[src/rtl/sqrt_pkg.sv]
// Shared definitions for the iterative square-root block: FSM encoding and
// helpers that derive the internal widths from the radicand width and the
// number of root bits resolved per clock.
package sqrt_pkg;

  // Controller states: waiting for an operand, iterating, holding the result.
  typedef enum logic [1:0] {
    IDLE = 2'd0,
    CALC = 2'd1,
    DONE = 2'd2
  } sqrtState_t;

  // Integer ceiling division for elaboration-time width arithmetic.
  function automatic int ceil_div(input int num, input int den);
    return (num + den - 32'sd1) / den;
  endfunction

  // Number of root bits for a radicand of the given width.
  function automatic int half_width(input int inWidth);
    return inWidth / 32'sd2;
  endfunction

  // Clock edges needed to resolve all root bits.
  function automatic int iter_count(input int inWidth, input int bitsPerCycle);
    return ceil_div(half_width(inWidth), bitsPerCycle);
  endfunction

  // Root register width: whole groups of bitsPerCycle, so it may exceed HALF
  // when bitsPerCycle does not divide HALF (the extra MSBs stay zero).
  function automatic int root_width(input int inWidth, input int bitsPerCycle);
    return iter_count(inWidth, bitsPerCycle) * bitsPerCycle;
  endfunction

  // Radicand shift register width: two radicand bits per root bit, with
  // zero padding at the MSB end to fill whole iterations.
  function automatic int pad_width(input int inWidth, input int bitsPerCycle);
    return 32'sd2 * root_width(inWidth, bitsPerCycle);
  endfunction

  // Iteration counter width; at least one bit even for a single iteration.
  function automatic int cnt_width(input int inWidth, input int bitsPerCycle);
    int iter;
    iter = iter_count(inWidth, bitsPerCycle);
    return (iter > 32'sd1) ? $clog2(iter) : 32'sd1;
  endfunction

endpackage

[src/rtl/sqrt_digit_step.sv]
// One restoring square-root digit step (combinational).
// The next two radicand bits are shifted into the partial remainder, the
// trial value {root,01} is subtracted if it fits, and the new root bit
// records whether it did.
module sqrt_digit_step #(
  parameter int REM_WIDTH  = 72,
  parameter int ROOT_WIDTH = 71
) (
  input  logic [REM_WIDTH-1:0]  remIn,
  input  logic [ROOT_WIDTH-1:0] rootIn,
  input  logic [1:0]            radBits,
  output logic [REM_WIDTH-1:0]  remOut,
  output logic [ROOT_WIDTH-1:0] rootOut
);

  // Wide enough that neither operand of the trial subtraction is truncated,
  // so the full-width comparison is exactly the sign of the trial result.
  localparam int CMP_WIDTH = ((REM_WIDTH > ROOT_WIDTH) ? REM_WIDTH : ROOT_WIDTH) + 2;

  logic [CMP_WIDTH-1:0] shifted;
  logic [CMP_WIDTH-1:0] trialSub;
  logic [REM_WIDTH-1:0] diff;
  logic                 fits;

  // Trial subtraction and restore decision for one root bit.
  always_comb begin
    shifted  = CMP_WIDTH'({remIn, radBits});
    trialSub = CMP_WIDTH'({rootIn, 2'b01});
    fits     = (shifted >= trialSub);
    // A non-negative trial is at most 2*newRoot, so the low REM_WIDTH bits
    // of the difference carry the whole value.
    diff     = shifted[REM_WIDTH-1:0] - trialSub[REM_WIDTH-1:0];
    if (fits) begin
      remOut  = diff;
      rootOut = {rootIn[ROOT_WIDTH-2:0], 1'b1};
    end else begin
      remOut  = shifted[REM_WIDTH-1:0];
      rootOut = {rootIn[ROOT_WIDTH-2:0], 1'b0};
    end
  end

endmodule

[src/rtl/sqrt_iterative.sv]
// Multi-cycle unsigned integer square root with valid/ready handshakes.
// Resolves BITS_PER_CYCLE root bits per clock through a chain of restoring
// digit steps; optionally rounds to nearest and always exports the floor
// remainder x - floor(sqrt(x))^2. Latency is ITER edges regardless of data.
module sqrt_iterative
  import sqrt_pkg::*;
#(
  parameter int IN_WIDTH       = 142,
  parameter int BITS_PER_CYCLE = 1,
  parameter int ROUND          = 0
) (
  input  logic                        clock,
  input  logic                        resetN,
  input  logic                        inValid,
  output logic                        inReady,
  input  logic [IN_WIDTH-1:0]         inputData,
  output logic                        outValid,
  input  logic                        outReady,
  output logic [IN_WIDTH/2+ROUND-1:0] outputData,
  output logic [IN_WIDTH/2:0]         remainder
);

  localparam int HALF       = half_width(IN_WIDTH);
  localparam int ITER       = iter_count(IN_WIDTH, BITS_PER_CYCLE);
  localparam int OUT_WIDTH  = HALF + ROUND;
  localparam int REM_WIDTH  = HALF + 1;
  localparam int ROOT_WIDTH = root_width(IN_WIDTH, BITS_PER_CYCLE);
  localparam int PAD_WIDTH  = pad_width(IN_WIDTH, BITS_PER_CYCLE);
  localparam int CNT_WIDTH  = cnt_width(IN_WIDTH, BITS_PER_CYCLE);
  localparam int STEP_SHIFT = 2 * BITS_PER_CYCLE;

  localparam logic [CNT_WIDTH-1:0] LAST_CNT = CNT_WIDTH'(ITER - 1);
  localparam bit                   ROUND_EN = (ROUND != 0);

  sqrtState_t            state;
  logic [PAD_WIDTH-1:0]  radReg;
  logic [ROOT_WIDTH-1:0] rootReg;
  logic [REM_WIDTH-1:0]  remReg;
  logic [CNT_WIDTH-1:0]  iterCnt;

  logic [ROOT_WIDTH-1:0] stepRoot;
  logic [REM_WIDTH-1:0]  stepRem;
  logic [OUT_WIDTH-1:0]  resultRoot;

  // Digit-step chain: stage g consumes radicand bit pair g counted from the
  // MSB of the shift register, so one clock resolves BITS_PER_CYCLE bits.
  for (genvar g = 0; g < BITS_PER_CYCLE; g++) begin : gStep
    logic [REM_WIDTH-1:0]  remI;
    logic [REM_WIDTH-1:0]  remO;
    logic [ROOT_WIDTH-1:0] rootI;
    logic [ROOT_WIDTH-1:0] rootO;

    if (g == 0) begin : gFirst
      assign remI  = remReg;
      assign rootI = rootReg;
    end else begin : gNext
      assign remI  = gStep[g-1].remO;
      assign rootI = gStep[g-1].rootO;
    end

    sqrt_digit_step #(
      .REM_WIDTH (REM_WIDTH),
      .ROOT_WIDTH(ROOT_WIDTH)
    ) uStep (
      .remIn  (remI),
      .rootIn (rootI),
      .radBits(radReg[PAD_WIDTH-1-2*g -: 2]),
      .remOut (remO),
      .rootOut(rootO)
    );
  end

  assign stepRoot = gStep[BITS_PER_CYCLE-1].rootO;
  assign stepRem  = gStep[BITS_PER_CYCLE-1].remO;

  // Round-to-nearest on the final root: x lies above (r+0.5)^2 exactly when
  // the floor remainder exceeds r. OUT_WIDTH has one spare bit for 2^HALF.
  always_comb begin
    if (ROUND_EN && (stepRem > REM_WIDTH'(stepRoot))) begin
      resultRoot = OUT_WIDTH'(stepRoot) + {{(OUT_WIDTH-1){1'b0}}, 1'b1};
    end else begin
      resultRoot = OUT_WIDTH'(stepRoot);
    end
  end

  // Controller FSM with all handshake and result registers.
  always_ff @(posedge clock or negedge resetN) begin
    if (!resetN) begin
      state      <= IDLE;
      radReg     <= '0;
      rootReg    <= '0;
      remReg     <= '0;
      iterCnt    <= '0;
      inReady    <= 1'b1;
      outValid   <= 1'b0;
      outputData <= '0;
      remainder  <= '0;
    end else begin
      case (state)
        IDLE: begin
          if (inValid) begin
            radReg  <= PAD_WIDTH'(inputData);
            rootReg <= '0;
            remReg  <= '0;
            iterCnt <= '0;
            inReady <= 1'b0;
            state   <= CALC;
          end else begin
            inReady <= 1'b1;
          end
        end
        CALC: begin
          radReg  <= radReg << STEP_SHIFT;
          rootReg <= stepRoot;
          remReg  <= stepRem;
          if (iterCnt == LAST_CNT) begin
            iterCnt    <= '0;
            outputData <= resultRoot;
            remainder  <= stepRem;
            outValid   <= 1'b1;
            state      <= DONE;
          end else begin
            iterCnt <= iterCnt + {{(CNT_WIDTH-1){1'b0}}, 1'b1};
          end
        end
        DONE: begin
          // Result and remainder hold until the downstream takes them; the
          // next operand is only accepted from IDLE, one cycle later.
          if (outReady) begin
            outValid <= 1'b0;
            inReady  <= 1'b1;
            state    <= IDLE;
          end else begin
            outValid <= 1'b1;
          end
        end
        default: begin
          outValid <= 1'b0;
          inReady  <= 1'b1;
          state    <= IDLE;
        end
      endcase
    end
  end

endmodule
[config.mk]
export PLATFORM = ihp-sg13g2
export DESIGN_NAME = sqrt_iterative
export DESIGN_NICKNAME = d
export VERILOG_FILES = /design/src/rtl/sqrt_pkg.sv /design/src/rtl/sqrt_digit_step.sv /design/src/rtl/sqrt_iterative.sv
export SDC_FILE = /design/constraint.sdc
export NUM_CORES = 1
export LEC_CHECK = 0
export BUFFER_PORTS_ARGS = -buffer_cell sg13g2_buf_1
export CORE_MARGIN = 25
export CORE_UTILIZATION = 52
export DETAILED_ROUTE_END_ITERATION = 10
export GPL_TIMING_DRIVEN = 0
export PLACE_DENSITY = 0.84
export SETUP_SLACK_MARGIN = 0.5
export SYNTH_ARGS = -nofsm -noshare
export SYNTH_HDL_FRONTEND = slang
export SYNTH_SLANG_ARGS = --single-unit
[constraint.sdc]
create_clock -name clock -period 3.31 [get_ports clock]
set_clock_uncertainty 0.05 [all_clocks]
set_input_delay 0.331 -clock clock [delete_from_list [all_inputs] [get_ports clock]]
set_output_delay 0.331 -clock clock [all_outputs]
set_load 0.005 [all_outputs]
* Word level (Yosys, flattened, before mapping) *
Index checks and enable logic that the tools add are counted.

storage, ports and cells
  register bits = 439
  bits of input ports = 146
  output and inout bits = 145

cells by class
  add/sub/neg operators = 2
  $lt $le $gt $ge = 1
  equality and inequality tests = 6
  muxes and demuxes = 21
  bitwise operators = 2
  reductions and logical operators = 7

operator list
  operator                                              count
  case mux 142 bit (2 select lines)                     1
  two-way mux 72 bit                                    2
  case mux 72 bit (2 select lines)                      1
  two-way mux 142 bit                                   1
  case mux 71 bit (2 select lines)                      1
  >= comparator 74 x 73 -> 1 bit                        1
  subtractor 72 bit                                     1
  two-way mux 71 bit                                    1
  two-way mux 7 bit                                     2
  case mux 7 bit (2 select lines)                       1
  AND reduction 2 bit                                   4
  adder 7 x 1 -> 7 bit (second input constant)          1
  equality test 7 bit (second input constant)           1
  two-way mux 2 bit                                     3
  inequality test 2 bit (second input constant)         3
  case mux 1 bit (3 select lines)                       2
  case mux 2 bit (3 select lines)                       1
  two-way mux 1 bit                                     5
  AND reduction 3 bit                                   1
  equality test 2 x 1 -> 1 bit (second input constant)  1
  equality test 2 bit (second input constant)           1
  zero test 2 bit                                       1
  inverter 1 bit                                        2
  nonzero test 2 bit                                    1

* Longest topological paths before layout *
Gate-level depths: netlist (run 1).

  depth after elaboration = 3
  depth in mapped cells = 19

* Hierarchy *
A second synthesis (run 1) with hierarchy kept.

unflattened totals
  cells, all modules = 2382
  area, all modules = 44254.6 sq um

by module, submodules not included
  module           instances  cells each  area each (sq um)
  sqrt_iterative   1          1293        33301.4
  sqrt_digit_step  1          1089        10953.2

* Worst setup path before layout (run 1) *
Ideal clock, no wire load.

  path kind = register to register
  start = register rootReg[18] (netlist: gStep[0].rootI[18])
  end = register remReg[63] (netlist: gStep[0].remI[63])
  library setup time = 119 ps
  data arrival time = 2175 ps
  setup slack = 966 ps
  stages on the path, launching flop included = 20
  path buffers = 6
  clock period less this slack = 2344 ps
  cell sequence = dfrbpq_1 -> buf_4 -> xor2_1 -> or4_1 -> buf_4 -> or2_1 -> buf_1 -> or2_1 -> o21ai_1 -> nor4_2 -> or4_1 -> buf_4 -> a21oi_2 -> or4_1 -> a21o_1 -> buf_2 -> nand2_2 -> buf_8 -> or4_1 -> nand3_1

between the ends
  longest elaborated chain between the ends = 3
  elaborated cells on any way between the ends = 4

RTL lines
  what                                                                        line                                          RTL
  start: declaration                                                          sqrt_iterative.sv:37                          logic [ROOT_WIDTH-1:0] rootReg;
  start signal: assignment                                                    sqrt_iterative.sv:114                         rootReg <= stepRoot;
  subtractor 72 bit / >= comparator 74 x 73 -> 1 bit (equally long branches)  sqrt_digit_step.sv:32, sqrt_digit_step.sv:29
  two-way mux 72 bit (*)                                                      sqrt_digit_step.sv:33                         if (fits) begin
  case mux 72 bit (2 select lines) (*)                                        sqrt_iterative.sv:99                          case (state)
  end signal: assignment                                                      sqrt_iterative.sv:115                         remReg <= stepRem;
  end: declaration                                                            sqrt_iterative.sv:38                          logic [REM_WIDTH-1:0] remReg;

Mark *: on every way between the ends. The rest lies on a longest branch, timed or not.
A chain may end at the register's enable or synchronous reset.

* Worst setup path after layout (run 1) *
  start = register remReg[18] (netlist: gStep[0].remI[18])
  end = register remReg[46] (netlist: gStep[0].remI[46])

between the ends
  longest elaborated chain between the ends = 3
  elaborated cells on any way between the ends = 4

RTL lines
  what                                                                        line
  subtractor 72 bit / >= comparator 74 x 73 -> 1 bit (equally long branches)  sqrt_digit_step.sv:32, sqrt_digit_step.sv:29
  two-way mux 72 bit (*)                                                      sqrt_digit_step.sv:33
  case mux 72 bit (2 select lines) (*)                                        sqrt_iterative.sv:99

Marks and branches as above.

==> results of run 1 <==
[path summary, 6_finish.rpt]
check                                                   start  slack (ns)                              to
worst max-delay path            gStep[0].remI[18]$_DFFE_PN0P_        0.42   gStep[0].remI[46]$_DFFE_PN0P_
worst max register to register  gStep[0].remI[18]$_DFFE_PN0P_        0.42   gStep[0].remI[46]$_DFFE_PN0P_
max in group asynchronous                              resetN        1.37   gStep[0].remI[17]$_DFFE_PN0P_
worst min-delay path                            inputData[44]        0.19          radReg[44]$_DFFE_PN0P_
min in group asynchronous                              resetN        0.58  gStep[0].rootI[67]$_DFFE_PN0P_
worst min register to register      remainder[50]$_DFFE_PN0P_        0.23       remainder[50]$_DFFE_PN0P_
[worst max-delay path: stages, from the launching register on]
cell and delay [ns]:
dfrbpq_1 0.17, buf_4 0.11, xor2_1 0.14, or4_1 0.13
buf_4 0.09, or2_1 0.07, buf_2 0.08, nand2b_2 0.09
nand4_1 0.13, nor4_2 0.22, buf_1 0.12, buf_1 0.07
buf_1 0.06, buf_1 0.07, buf_1 0.06, buf_1 0.06
buf_1 0.06, buf_1 0.08, buf_1 0.07, buf_1 0.07
buf_1 0.07, nor3_2 0.04, or2_1 0.13, xor2_1 0.11
nor3_2 0.10, xnor2_1 0.11, buf_2 0.12, o21ai_1 0.07
[report_power, final]
| part | internal (mW) | switching, mW |
|---|---|---|
| Combinational | 4.14 | 5.06 |
| Sequential | 9.32 | 0.399 |
| Clock | 2.85 | 1.55 |
[logic make-up after synthesis]
kind of cell           after synthesis
flip-flops                         439
AO/OA/AOI/OAI                      788
multiplexers                        43
buffers and inverters              505
XOR/XNOR                           164
AND/OR/NAND/NOR                   1063
[layer usage]
| metal | vias to the layer above | GRT usage, % | routed length (um) |
|---|---|---|---|
| Metal2 | 10960 | 27.71 | 55220 |
| Metal4 | 11 | 0.5545 | 6826 |
| Metal3 | 924 | 19.00 | 51090 |
| Metal1 | 11750 | - | - |
| Metal5 | - | 0 | 109 |
[placed cells by master (no fill, tap or decap), types with 86 or more instances in the layout]
cell,count
dfrbpq_1,435
a22oi_1,86
buf_16,92
a21oi_1,220
inv_1,165
nand2_1,413
o21ai_1,405
and2_1,167
xnor2_1,127
buf_1,767
[sequential cells by signal, indices dropped and copies added, names as in the netlist]
register,flops
remainder,72
inReady,1
outputData,71
gStep.rootI,71
state,2
outValid,1
iterCnt,7
gStep.remI,72
radReg,142
[layout make-up]
class                      count  area [sq um]
clock inverter                 1         5.443
fill                        4358         32920
clock buffer                  65          2948
inverter                     164         892.7
multi-input combinational   2058         20520
buffer                       341          3897
timing repair buffer         626          5323
sequential                   439         21510
[timing repair]
item	CTS	global route
cloned	0	0
pin swaps	25	99
setup endpoints to repair	136	137
gates resized for setup	41	93
setup buffers	31	68
==> results.py, run 1 <==
metrics = {
    "detailed_routing": {
        "route.detailed.drc": 0,
        "via_count": 23650,
        "viasPerCell": 6.403,
        "drtAntennaViolNets": 0,
        "firstDrtPassIters": 7,
        "post_drt_wl_per_cell_um": 30.66,
        "drtIter0Drc": 1825,
        "wl_mm": 113.2,
    },
    "clock_tree": {
        "tritoncts": "built",
        "insertion_delay_ns": 0.31,
        "h-tree-depth": 3,
        "cts_inserted_buffers": 64,
        "cts_root_buf": "buf_16",
        "clock-sinks": 439,
        "cts_hold_buf": 0,
        "clock_path_buffers": 3,
        "clkTransAtPathRegs_ns": 0.03,
    },
    "sta": {
        "fanout_violations": 0,
        "hold_ws_ns": 0.1908,
        "finalCritPeriodShare_pct": 87.25,
        "clock.fmax_mhz": 346.2,
        "finalCriticalPeriod_ns": 2.888,
        "max-slew-margin-rel_pct": 82.16,
        "fin_ws_ns": 0.4219,
        "hold_violations": 0,
        "tightest_slew_ns": 0.4473,
        "maxSlewViolCount": 0,
        "finalSetupViolations": 0,
        "setup_tns_ns": 0,
        "rsz0062_at_grt": "yes",
    },
    "floorplan": {
        "die_area_sq_um": 121800,
        "core.rowCount": 78,
        "initial_core_util_pct": 52.83,
        "die_y_um": 349.0,
        "core_sq_um": 88030,
        "die_x_um": 349.0,
        "taps": 0,
        "ios": 291,
    },
    "worst_setup_path": {
        "crit_fanout": 7,
        "reg2reg_depth": 27,
        "required_ns": 3.44,
        "startpoint_type": "register",
        "worstPathArrival_ns": 3.02,
        "cp-end-kind": "register",
        "path_class": "register to register",
    },
    "logic_synthesis": {
        "synth_cell_type_count": 39,
        "postSynthAreaPerCell_sq_um": 15.49,
        "synth.yosys.warnings": 1,
        "syn_nets": 3148,
        "muxShareOfSynthArea_pct": 1.682,
        "ys_seq_elements": 439,
        "yosysTopAreaCellShare_pct": 46.25,
        "synth_comb_area_leader": "simple AND/OR/NAND/NOR gates",
        "synth_most_common_cell": "dfrbpq_1",
        "synth_top_cell_by_area": "dfrbpq_1",
        "synth_common_cells": "439 x dfrbpq_1, 415 x nand2_1, 405 x o21ai_1",
        "netlist_top_cells_area": "dfrbpq_1 46%, o21ai_1 7.9%, nand2_1 6.5%, a21oi_1 4.3%, xnor2_1 4.0%",
        "postSynthCellCount": 3002,
        "synthFlopType": "dfrbpq_1",
        "netlist_area_sq_um": 46500,
        "synth_compound_area_share_pct": 16.46,
        "synthSimpleGateAreaFrac_pct": 20.69,
        "synthXorXnorAreaFrac_pct": 5.120,
        "yosysSeqAreaShare_pct": 46.25,
    },
    "final_layout": {
        "drive_above_1_share_pct": 10.02,
        "num_antenna_cells": 0,
        "utilization_pct": 62.60,
        "nets": 3840,
        "layout.cells.non_filler": 3694,
        "area_growth_pct": 18.50,
        "final_area_sq_um": 55100,
    },
    "power": {
        "ir_worst_vdd_uv": 6303,
        "p_per_area_nw_per_um2": 423.5,
        "p_leak_nw": 2459,
        "p_total_mw": 23.34,
    },
    "grt": {
        "overflow": 0,
        "grt_usage_pct": 11.60,
        "antenna_found_initial": 0,
        "grt_pass1_wl_mm": 165.9,
        "grt_pass1_vias": 23020,
        "grt_max_degree": 9,
    },
    "run": {
        "cap_viol_max_count": 0,
    },
    "placement": {
        "dp_cells": 3529,
        "gp_congestion": 0.5646,
        "place_area_sq_um": 50330,
        "dp_hpwl_mm": 87.32,
        "portBuffers": 290,
        "post-place-ws_ns": -0.1675,
    },
    "outcome": {
        "status": "finished clean",
    },
    "worst_hold_path": {
        "hp-class": "primary input to register",
        "hold_depth": 3,
    },
}
Note: power is estimated with default switching activity, not from simulation.
==> run 2: changes to the inputs <==
--- a/config.mk
+++ b/config.mk
@@ -7,10 +7,10 @@
 export LEC_CHECK = 0
 export BUFFER_PORTS_ARGS = -buffer_cell sg13g2_buf_1
 export CORE_MARGIN = 25
-export CORE_UTILIZATION = 52
+export CORE_UTILIZATION = 37
 export DETAILED_ROUTE_END_ITERATION = 10
 export GPL_TIMING_DRIVEN = 0
-export PLACE_DENSITY = 0.84
+export PLACE_DENSITY = 0.66
 export SETUP_SLACK_MARGIN = 0.5
 export SYNTH_ARGS = -nofsm -noshare
 export SYNTH_HDL_FRONTEND = slang
==> results.py, run 2 (synthesis results as in run 1) <==
metrics = {
    "grt": {
        "grt_max_degree": 9,
        "overflow": 0,
        "grt_usage_pct": 8.841,
        "grt_pass1_vias": 23000,
        "grt_pass1_wl_mm": 170.1,
        "antenna_found_initial": 0,
    },
    "clock_tree": {
        "clock-sinks": 439,
        "h-tree-depth": 3,
        "cts_root_buf": "buf_16",
        "clock_path_buffers": 3,
        "cts_hold_buf": 0,
        "tritoncts": "built",
        "insertion_delay_ns": 0.30,
        "clkTransAtPathRegs_ns": 0.03,
        "cts_inserted_buffers": 64,
    },
    "placement": {
        "gp_congestion": 0.5531,
        "dp_hpwl_mm": 91.38,
        "dp_cells": 3530,
        "portBuffers": 290,
    },
    "worst_setup_path": {
        "cp_slowest_cell": "nor4_2",
        "path_class": "register to register",
        "crit_top_cell": "buf_1",
        "r2r_end": "gStep[0].remI[46]$_DFFE_PN0P_",
        "rrSetupSlack_ns": 0.23,
        "crit_fanout": 6,
        "reg2reg_from": "gStep[0].rootI[18]$_DFFE_PN0P_",
        "crit_buf_inv": 18,
        "startpoint_type": "register",
        "worstPathArrival_ns": 3.18,
        "crit_path_max_incr_delay_ns": 0.19,
        "cp-end-kind": "register",
        "required_ns": 3.42,
        "reg2reg_depth": 30,
        "path_delay_family": "buffers and inverters",
    },
    "detailed_routing": {
        "viasPerCell": 6.098,
        "post_drt_wl_per_cell_um": 31.09,
        "firstDrtPassIters": 5,
        "via_count": 22730,
        "drtIter0Drc": 1189,
        "wl_mm": 115.9,
        "drtAntennaViolNets": 0,
        "route.detailed.drc": 0,
    },
    "sta": {
        "finalCritPeriodShare_pct": 92.96,
        "max-slew-margin-rel_pct": 78.58,
        "rsz0062_at_grt": "yes",
        "finalSetupViolations": 0,
        "fanout_violations": 0,
        "hold_violations": 0,
        "finalCriticalPeriod_ns": 3.077,
        "clock.fmax_mhz": 325.0,
        "setup_tns_ns": 0,
        "tightest_slew_ns": 0.5371,
        "maxSlewViolCount": 0,
    },
    "worst_hold_path": {
        "hp-class": "primary input to register",
        "hold_path_startpoint": "inputData[129]",
        "hold_depth": 3,
        "min_to": "radReg[129]$_DFFE_PN0P_",
    },
    "outcome": {
        "status": "finished clean",
    },
    "run": {
        "cap_viol_max_count": 0,
    },
    "floorplan": {
        "ios": 291,
        "core.rowCount": 93,
        "taps": 0,
        "die_y_um": 404.5,
        "initial_core_util_pct": 37.39,
        "die_area_sq_um": 163600,
        "core_sq_um": 124400,
        "die_x_um": 404.5,
    },
    "power": {
        "ir_worst_vdd_uv": 11680,
        "p_per_area_nw_per_um2": 414.3,
        "power.share.switching_pct": 29.53,
        "p_total_mw": 23.14,
        "combPwrFrac_pct": 38.9,
        "p_leak_nw": 4642,
        "seqPwrFrac_pct": 41.9,
        "p_int_mw": 16.30,
        "clkPwrFrac_pct": 19.2,
        "switching_power_mw": 6.833,
    },
    "final_layout": {
        "num_antenna_cells": 0,
        "nets": 3873,
        "final_common_cell": "buf_1",
        "largest_reg_flops": 142,
        "largest-register": "radReg",
        "layout.cells.non_filler": 3727,
        "area_growth_pct": 20.12,
        "fillers": 7468,
        "drive_above_1_share_pct": 9.981,
        "layout_common_cells": "788 x buf_1, 439 x dfrbpq_1, 415 x nand2_1",
        "utilization_pct": 44.91,
    },
}
-- run 2: cell count changes in the layout (fill, tap and decap cells not counted), moves of 2 or more --
| cell | change |
|---|---|
| buf_1 | +21 |
| buf_16 | +15 |
| buf_4 | -5 |
| dfrbpq_1 | +4 |
| dfrbpq_2 | -4 |
| nand2_1 | +2 |
| nand2_2 | -2 |
-- run 2: power groups by stage --
stage | clock, mW | combinational (mW) | sequential [mW]
after floorplan | 0 | 6.32 | 9.64
after CTS | 4.49 | 8.57 | 9.69
after detailed placement | 0 | 8.19 | 9.74
after global placement | 0 | 7.92 | 10.0
final | 4.45 | 9.00 | 9.69
after global routing | 4.68 | 9.87 | 9.78
-- run 2: repair_timing --
| action | CTS | global route |
|---|---|---|
| pin swaps | 50 | 77 |
| hold endpoints to repair | 0 | 0 |
| resized for setup | 72 | 87 |
| setup buffers | 81 | 50 |
| cloned | 0 | 0 |
| endpoints found under the setup margin | 142 | 162 |
-- run 2: how the worst max path moves through the flow --
stage                                               end  cells past startpoint                            from
after floorplan           gStep[0].remI[63]$_DFFE_PN0P_                     19  gStep[0].rootI[18]$_DFFE_PN0P_
after global placement    gStep[0].remI[21]$_DFFE_PN0P_                      1                          resetN
after detailed placement  gStep[0].remI[30]$_DFFE_PN0P_                     22  gStep[0].rootI[12]$_DFFE_PN0P_
after CTS                 gStep[0].remI[46]$_DFFE_PN0P_                     29   gStep[0].remI[19]$_DFFE_PN0P_
after global routing      gStep[0].remI[46]$_DFFE_PN0P_                     30  gStep[0].rootI[10]$_DFFE_PN0P_
final                     gStep[0].remI[46]$_DFFE_PN0P_                     30  gStep[0].rootI[18]$_DFFE_PN0P_
-- run 2: metal layers --
layer	routed length (um)	track usage [%]	vias up
Metal1	-	-	11800
Metal2	57130	20.08	10440
Metal3	55490	15.49	481
Metal4	3194	0.1896	7
Metal5	69	0	-
-- run 2: final cells by class --
| type | instances | area, sq um | area share [%] |
|---|---|---|---|
| flip-flops and latches | 439 | 21510 | 38.50 |
| multi-input cells | 2058 | 20490 | 36.68 |
| repair buffers | 659 | 6049 | 10.83 |
| plain buffers | 341 | 3964 | 7.098 |
| clock buffers | 65 | 2948 | 5.279 |
| inverters | 164 | 892.7 | 1.598 |
| clock inverters | 1 | 5.443 | 0.009745 |
-- run 2: worst reg2reg max path, delay by kind of cell (launching register included) --
| kind | cells | stage delay, ns |
|---|---|---|
| AOI/OAI and AO/OA | 1 | 0.12 |
| xor gates and xnor gates | 3 | 0.38 |
| buffers and inverters | 18 | 1.34 |
| DFF | 1 | 0.18 |
| and+or+nand+nor | 8 | 0.88 |
-- run 2: through the flow --
| stage | setup slack [ns] | instance area (sq um) | hold slack (ns) |
|---|---|---|---|
| 2_1_floorplan | 0.9663 | 46500 | 0.2116 |
| 3_3_place_gp | -8.098 | 48610 | 0.2198 |
| 3_5_place_dp | -0.3030 | 50330 | 0.2240 |
| 4_1_cts | 0.4125 | 54400 | 0.1275 |
| 5_1_grt | 0.02697 | 55860 | 0.1315 |
| 6_report | 0.2331 | 55860 | 0.1894 |
==> run 3: changes to the inputs <==
--- a/config.mk
+++ b/config.mk
@@ -5,7 +5,7 @@
 export SDC_FILE = /design/constraint.sdc
 export NUM_CORES = 1
 export LEC_CHECK = 0
-export BUFFER_PORTS_ARGS = -buffer_cell sg13g2_buf_1
+export BUFFER_PORTS_ARGS = -buffer_cell sg13g2_buf_2
 export CORE_MARGIN = 25
 export CORE_UTILIZATION = 37
 export DETAILED_ROUTE_END_ITERATION = 10
==> results.py, run 3 (synthesis results as in run 1) <==
metrics = {
    "final_layout": {
        "multi_input_area_sq_um": 20520,
        "drive_above_1_share_pct": 17.54,
        "final_common_cell": "buf_1",
        "largest-register": "radReg",
        "fillers": 7457,
        "final_area_sq_um": 56390,
        "utilization_pct": 45.35,
        "layout_common_cells": "532 x buf_1, 438 x dfrbpq_1, 414 x nand2_1",
        "num_antenna_cells": 0,
        "area_growth_pct": 21.27,
        "nets": 3897,
        "seq_area_sq_um": 21510,
        "largest_reg_flops": 142,
    },
    "detailed_routing": {
        "dr_wl_metal3_mm": 56.46,
        "viasPerCell": 6.166,
        "firstDrtPassIters": 5,
        "drtIter0Drc": 1410,
        "post_drt_wl_per_cell_um": 31.60,
        "drtAntennaViolNets": 0,
        "via_count": 23130,
        "route.detailed.drc": 0,
        "wl_metal2_mm": 58.43,
        "wl_metal4_mm": 3.564,
        "wl_mm": 118.6,
    },
    "worst_setup_path": {
        "endpoint": "gStep[0].remI[21]$_DFFE_PN0P_",
        "crit_top_cell": "buf_1",
        "path_class": "register to register",
        "required_ns": 3.42,
        "cp_slowest_cell": "or4_1",
        "startpoint_type": "register",
        "cp-end-kind": "register",
        "crit_fanout": 5,
        "startpoint": "gStep[0].remI[13]$_DFFE_PN0P_",
        "rrSetupSlack_ns": 0.12,
        "worstPathArrival_ns": 3.31,
        "reg2reg_from": "gStep[0].remI[13]$_DFFE_PN0P_",
        "reg2reg_depth": 34,
        "crit_path_max_incr_delay_ns": 0.21,
        "r2r_end": "gStep[0].remI[21]$_DFFE_PN0P_",
    },
    "floorplan": {
        "core.rowCount": 93,
        "core_sq_um": 124400,
        "initial_core_util_pct": 37.39,
        "die_x_um": 404.5,
        "ios": 291,
        "taps": 0,
        "die_y_um": 404.5,
        "die_area_sq_um": 163600,
    },
    "sta": {
        "hold_ws_ns": 0.1902,
        "finalCriticalPeriod_ns": 3.192,
        "tightest_slew_ns": 0.4909,
        "fanout_violations": 0,
        "hold_violations": 0,
        "max-slew-margin-rel_pct": 80.42,
        "finalSetupViolations": 0,
        "clock.fmax_mhz": 313.3,
        "rsz0062_at_grt": "yes",
        "maxSlewViolCount": 0,
        "finalCritPeriodShare_pct": 96.42,
        "setup_tns_ns": 0,
    },
    "worst_hold_path": {
        "hp-class": "primary input to register",
    },
    "power": {
        "p_leak_nw": 4618,
        "p_per_area_nw_per_um2": 413.3,
        "p_total_mw": 23.31,
        "ir_worst_vdd_uv": 10190,
    },
    "run": {
        "cap_viol_max_count": 0,
    },
    "clock_tree": {
        "tritoncts": "built",
        "clock_path_buffers": 3,
        "insertion_delay_ns": 0.30,
        "cts_root_buf": "buf_16",
        "clkTransAtPathRegs_ns": 0.03,
        "clock-sinks": 439,
        "cts_hold_buf": 0,
        "cts_inserted_buffers": 64,
        "h-tree-depth": 3,
    },
    "grt": {
        "grt_max_degree": 9,
        "overflow": 0,
        "grt_pass1_wl_mm": 172.9,
        "antenna_found_initial": 0,
        "grt_usage_pct": 9.008,
        "grt_pass1_vias": 23380,
    },
    "placement": {
        "place_area_sq_um": 50840,
        "portBuffers": 290,
        "dp_hpwl_mm": 92.01,
        "gp_congestion": 0.5478,
    },
    "outcome": {
        "status": "finished clean",
    },
}
[run 3: area by class of cell]
type	count	area share (%)
buffer	341	7.040
clock buffer	65	5.228
clock inverter	1	0.009652
inverter	164	1.583
multi-input combinational	2058	36.40
sequential	439	38.14
timing repair buffer	683	11.61
[run 3: critical path: cells and delay by family, from the launching register on]
kind | cells | cell delay [ns]
AO/OA/AOI/OAI | 4 | 0.32
flip-flops | 1 | 0.19
buffers and inverters | 22 | 1.57
AND/OR/NAND/NOR | 5 | 0.54
XOR/XNOR | 3 | 0.39
[run 3: per-stage QoR]
step           instances  worst slack, ns
2_1_floorplan       3002           0.9663
3_3_place_gp        3292           -2.999
3_5_place_dp        3528          -0.2782
4_1_cts             3679           0.4109
5_1_grt             3751         -0.09869
6_report            3751           0.1183
[run 3: power breakdown]
| group | total, mW | switching, mW | internal [mW] |
|---|---|---|---|
| combinational | 9.15 | 4.97 | 4.17 |
| clock | 4.47 | 1.61 | 2.85 |
| sequential | 9.70 | 0.376 | 9.32 |
| total | 23.3 | 6.96 | 16.3 |
[run 3: routing by layer]
| metal | vias up | track usage [%] | share of wire (%) |
|---|---|---|---|
| Metal2 | 10710 | 20.57 | 49 |
| Metal1 | 11850 | - | - |
| Metal3 | 561 | 15.80 | 48 |
| Metal5 | - | 0 | 0.076 |
| Metal4 | 8 | 0.06824 | 3.0 |
[run 3: repair_timing]
action / 4_1_cts / 5_1_grt
pin swaps: 52 / 133
setup buffers: 85 / 72
setup endpoints to repair: 142 / 146
resized for setup: 82 / 76
hold endpoints to repair: 0 / 0
[run 3: worst min path at each step]
stage                                  from                       to  slack [ns]  cells past startpoint
floorplan           radReg[100]$_DFFE_PN0P_  radReg[100]$_DFFE_PN0P_        0.21                      2
global placement     radReg[50]$_DFFE_PN0P_   radReg[50]$_DFFE_PN0P_        0.22                      2
detailed placement   radReg[53]$_DFFE_PN0P_   radReg[53]$_DFFE_PN0P_        0.22                      2
CTS                           inputData[50]   radReg[50]$_DFFE_PN0P_        0.11                      3
global route                  inputData[54]   radReg[54]$_DFFE_PN0P_        0.12                      3
finish                        inputData[49]   radReg[49]$_DFFE_PN0P_        0.19                      3
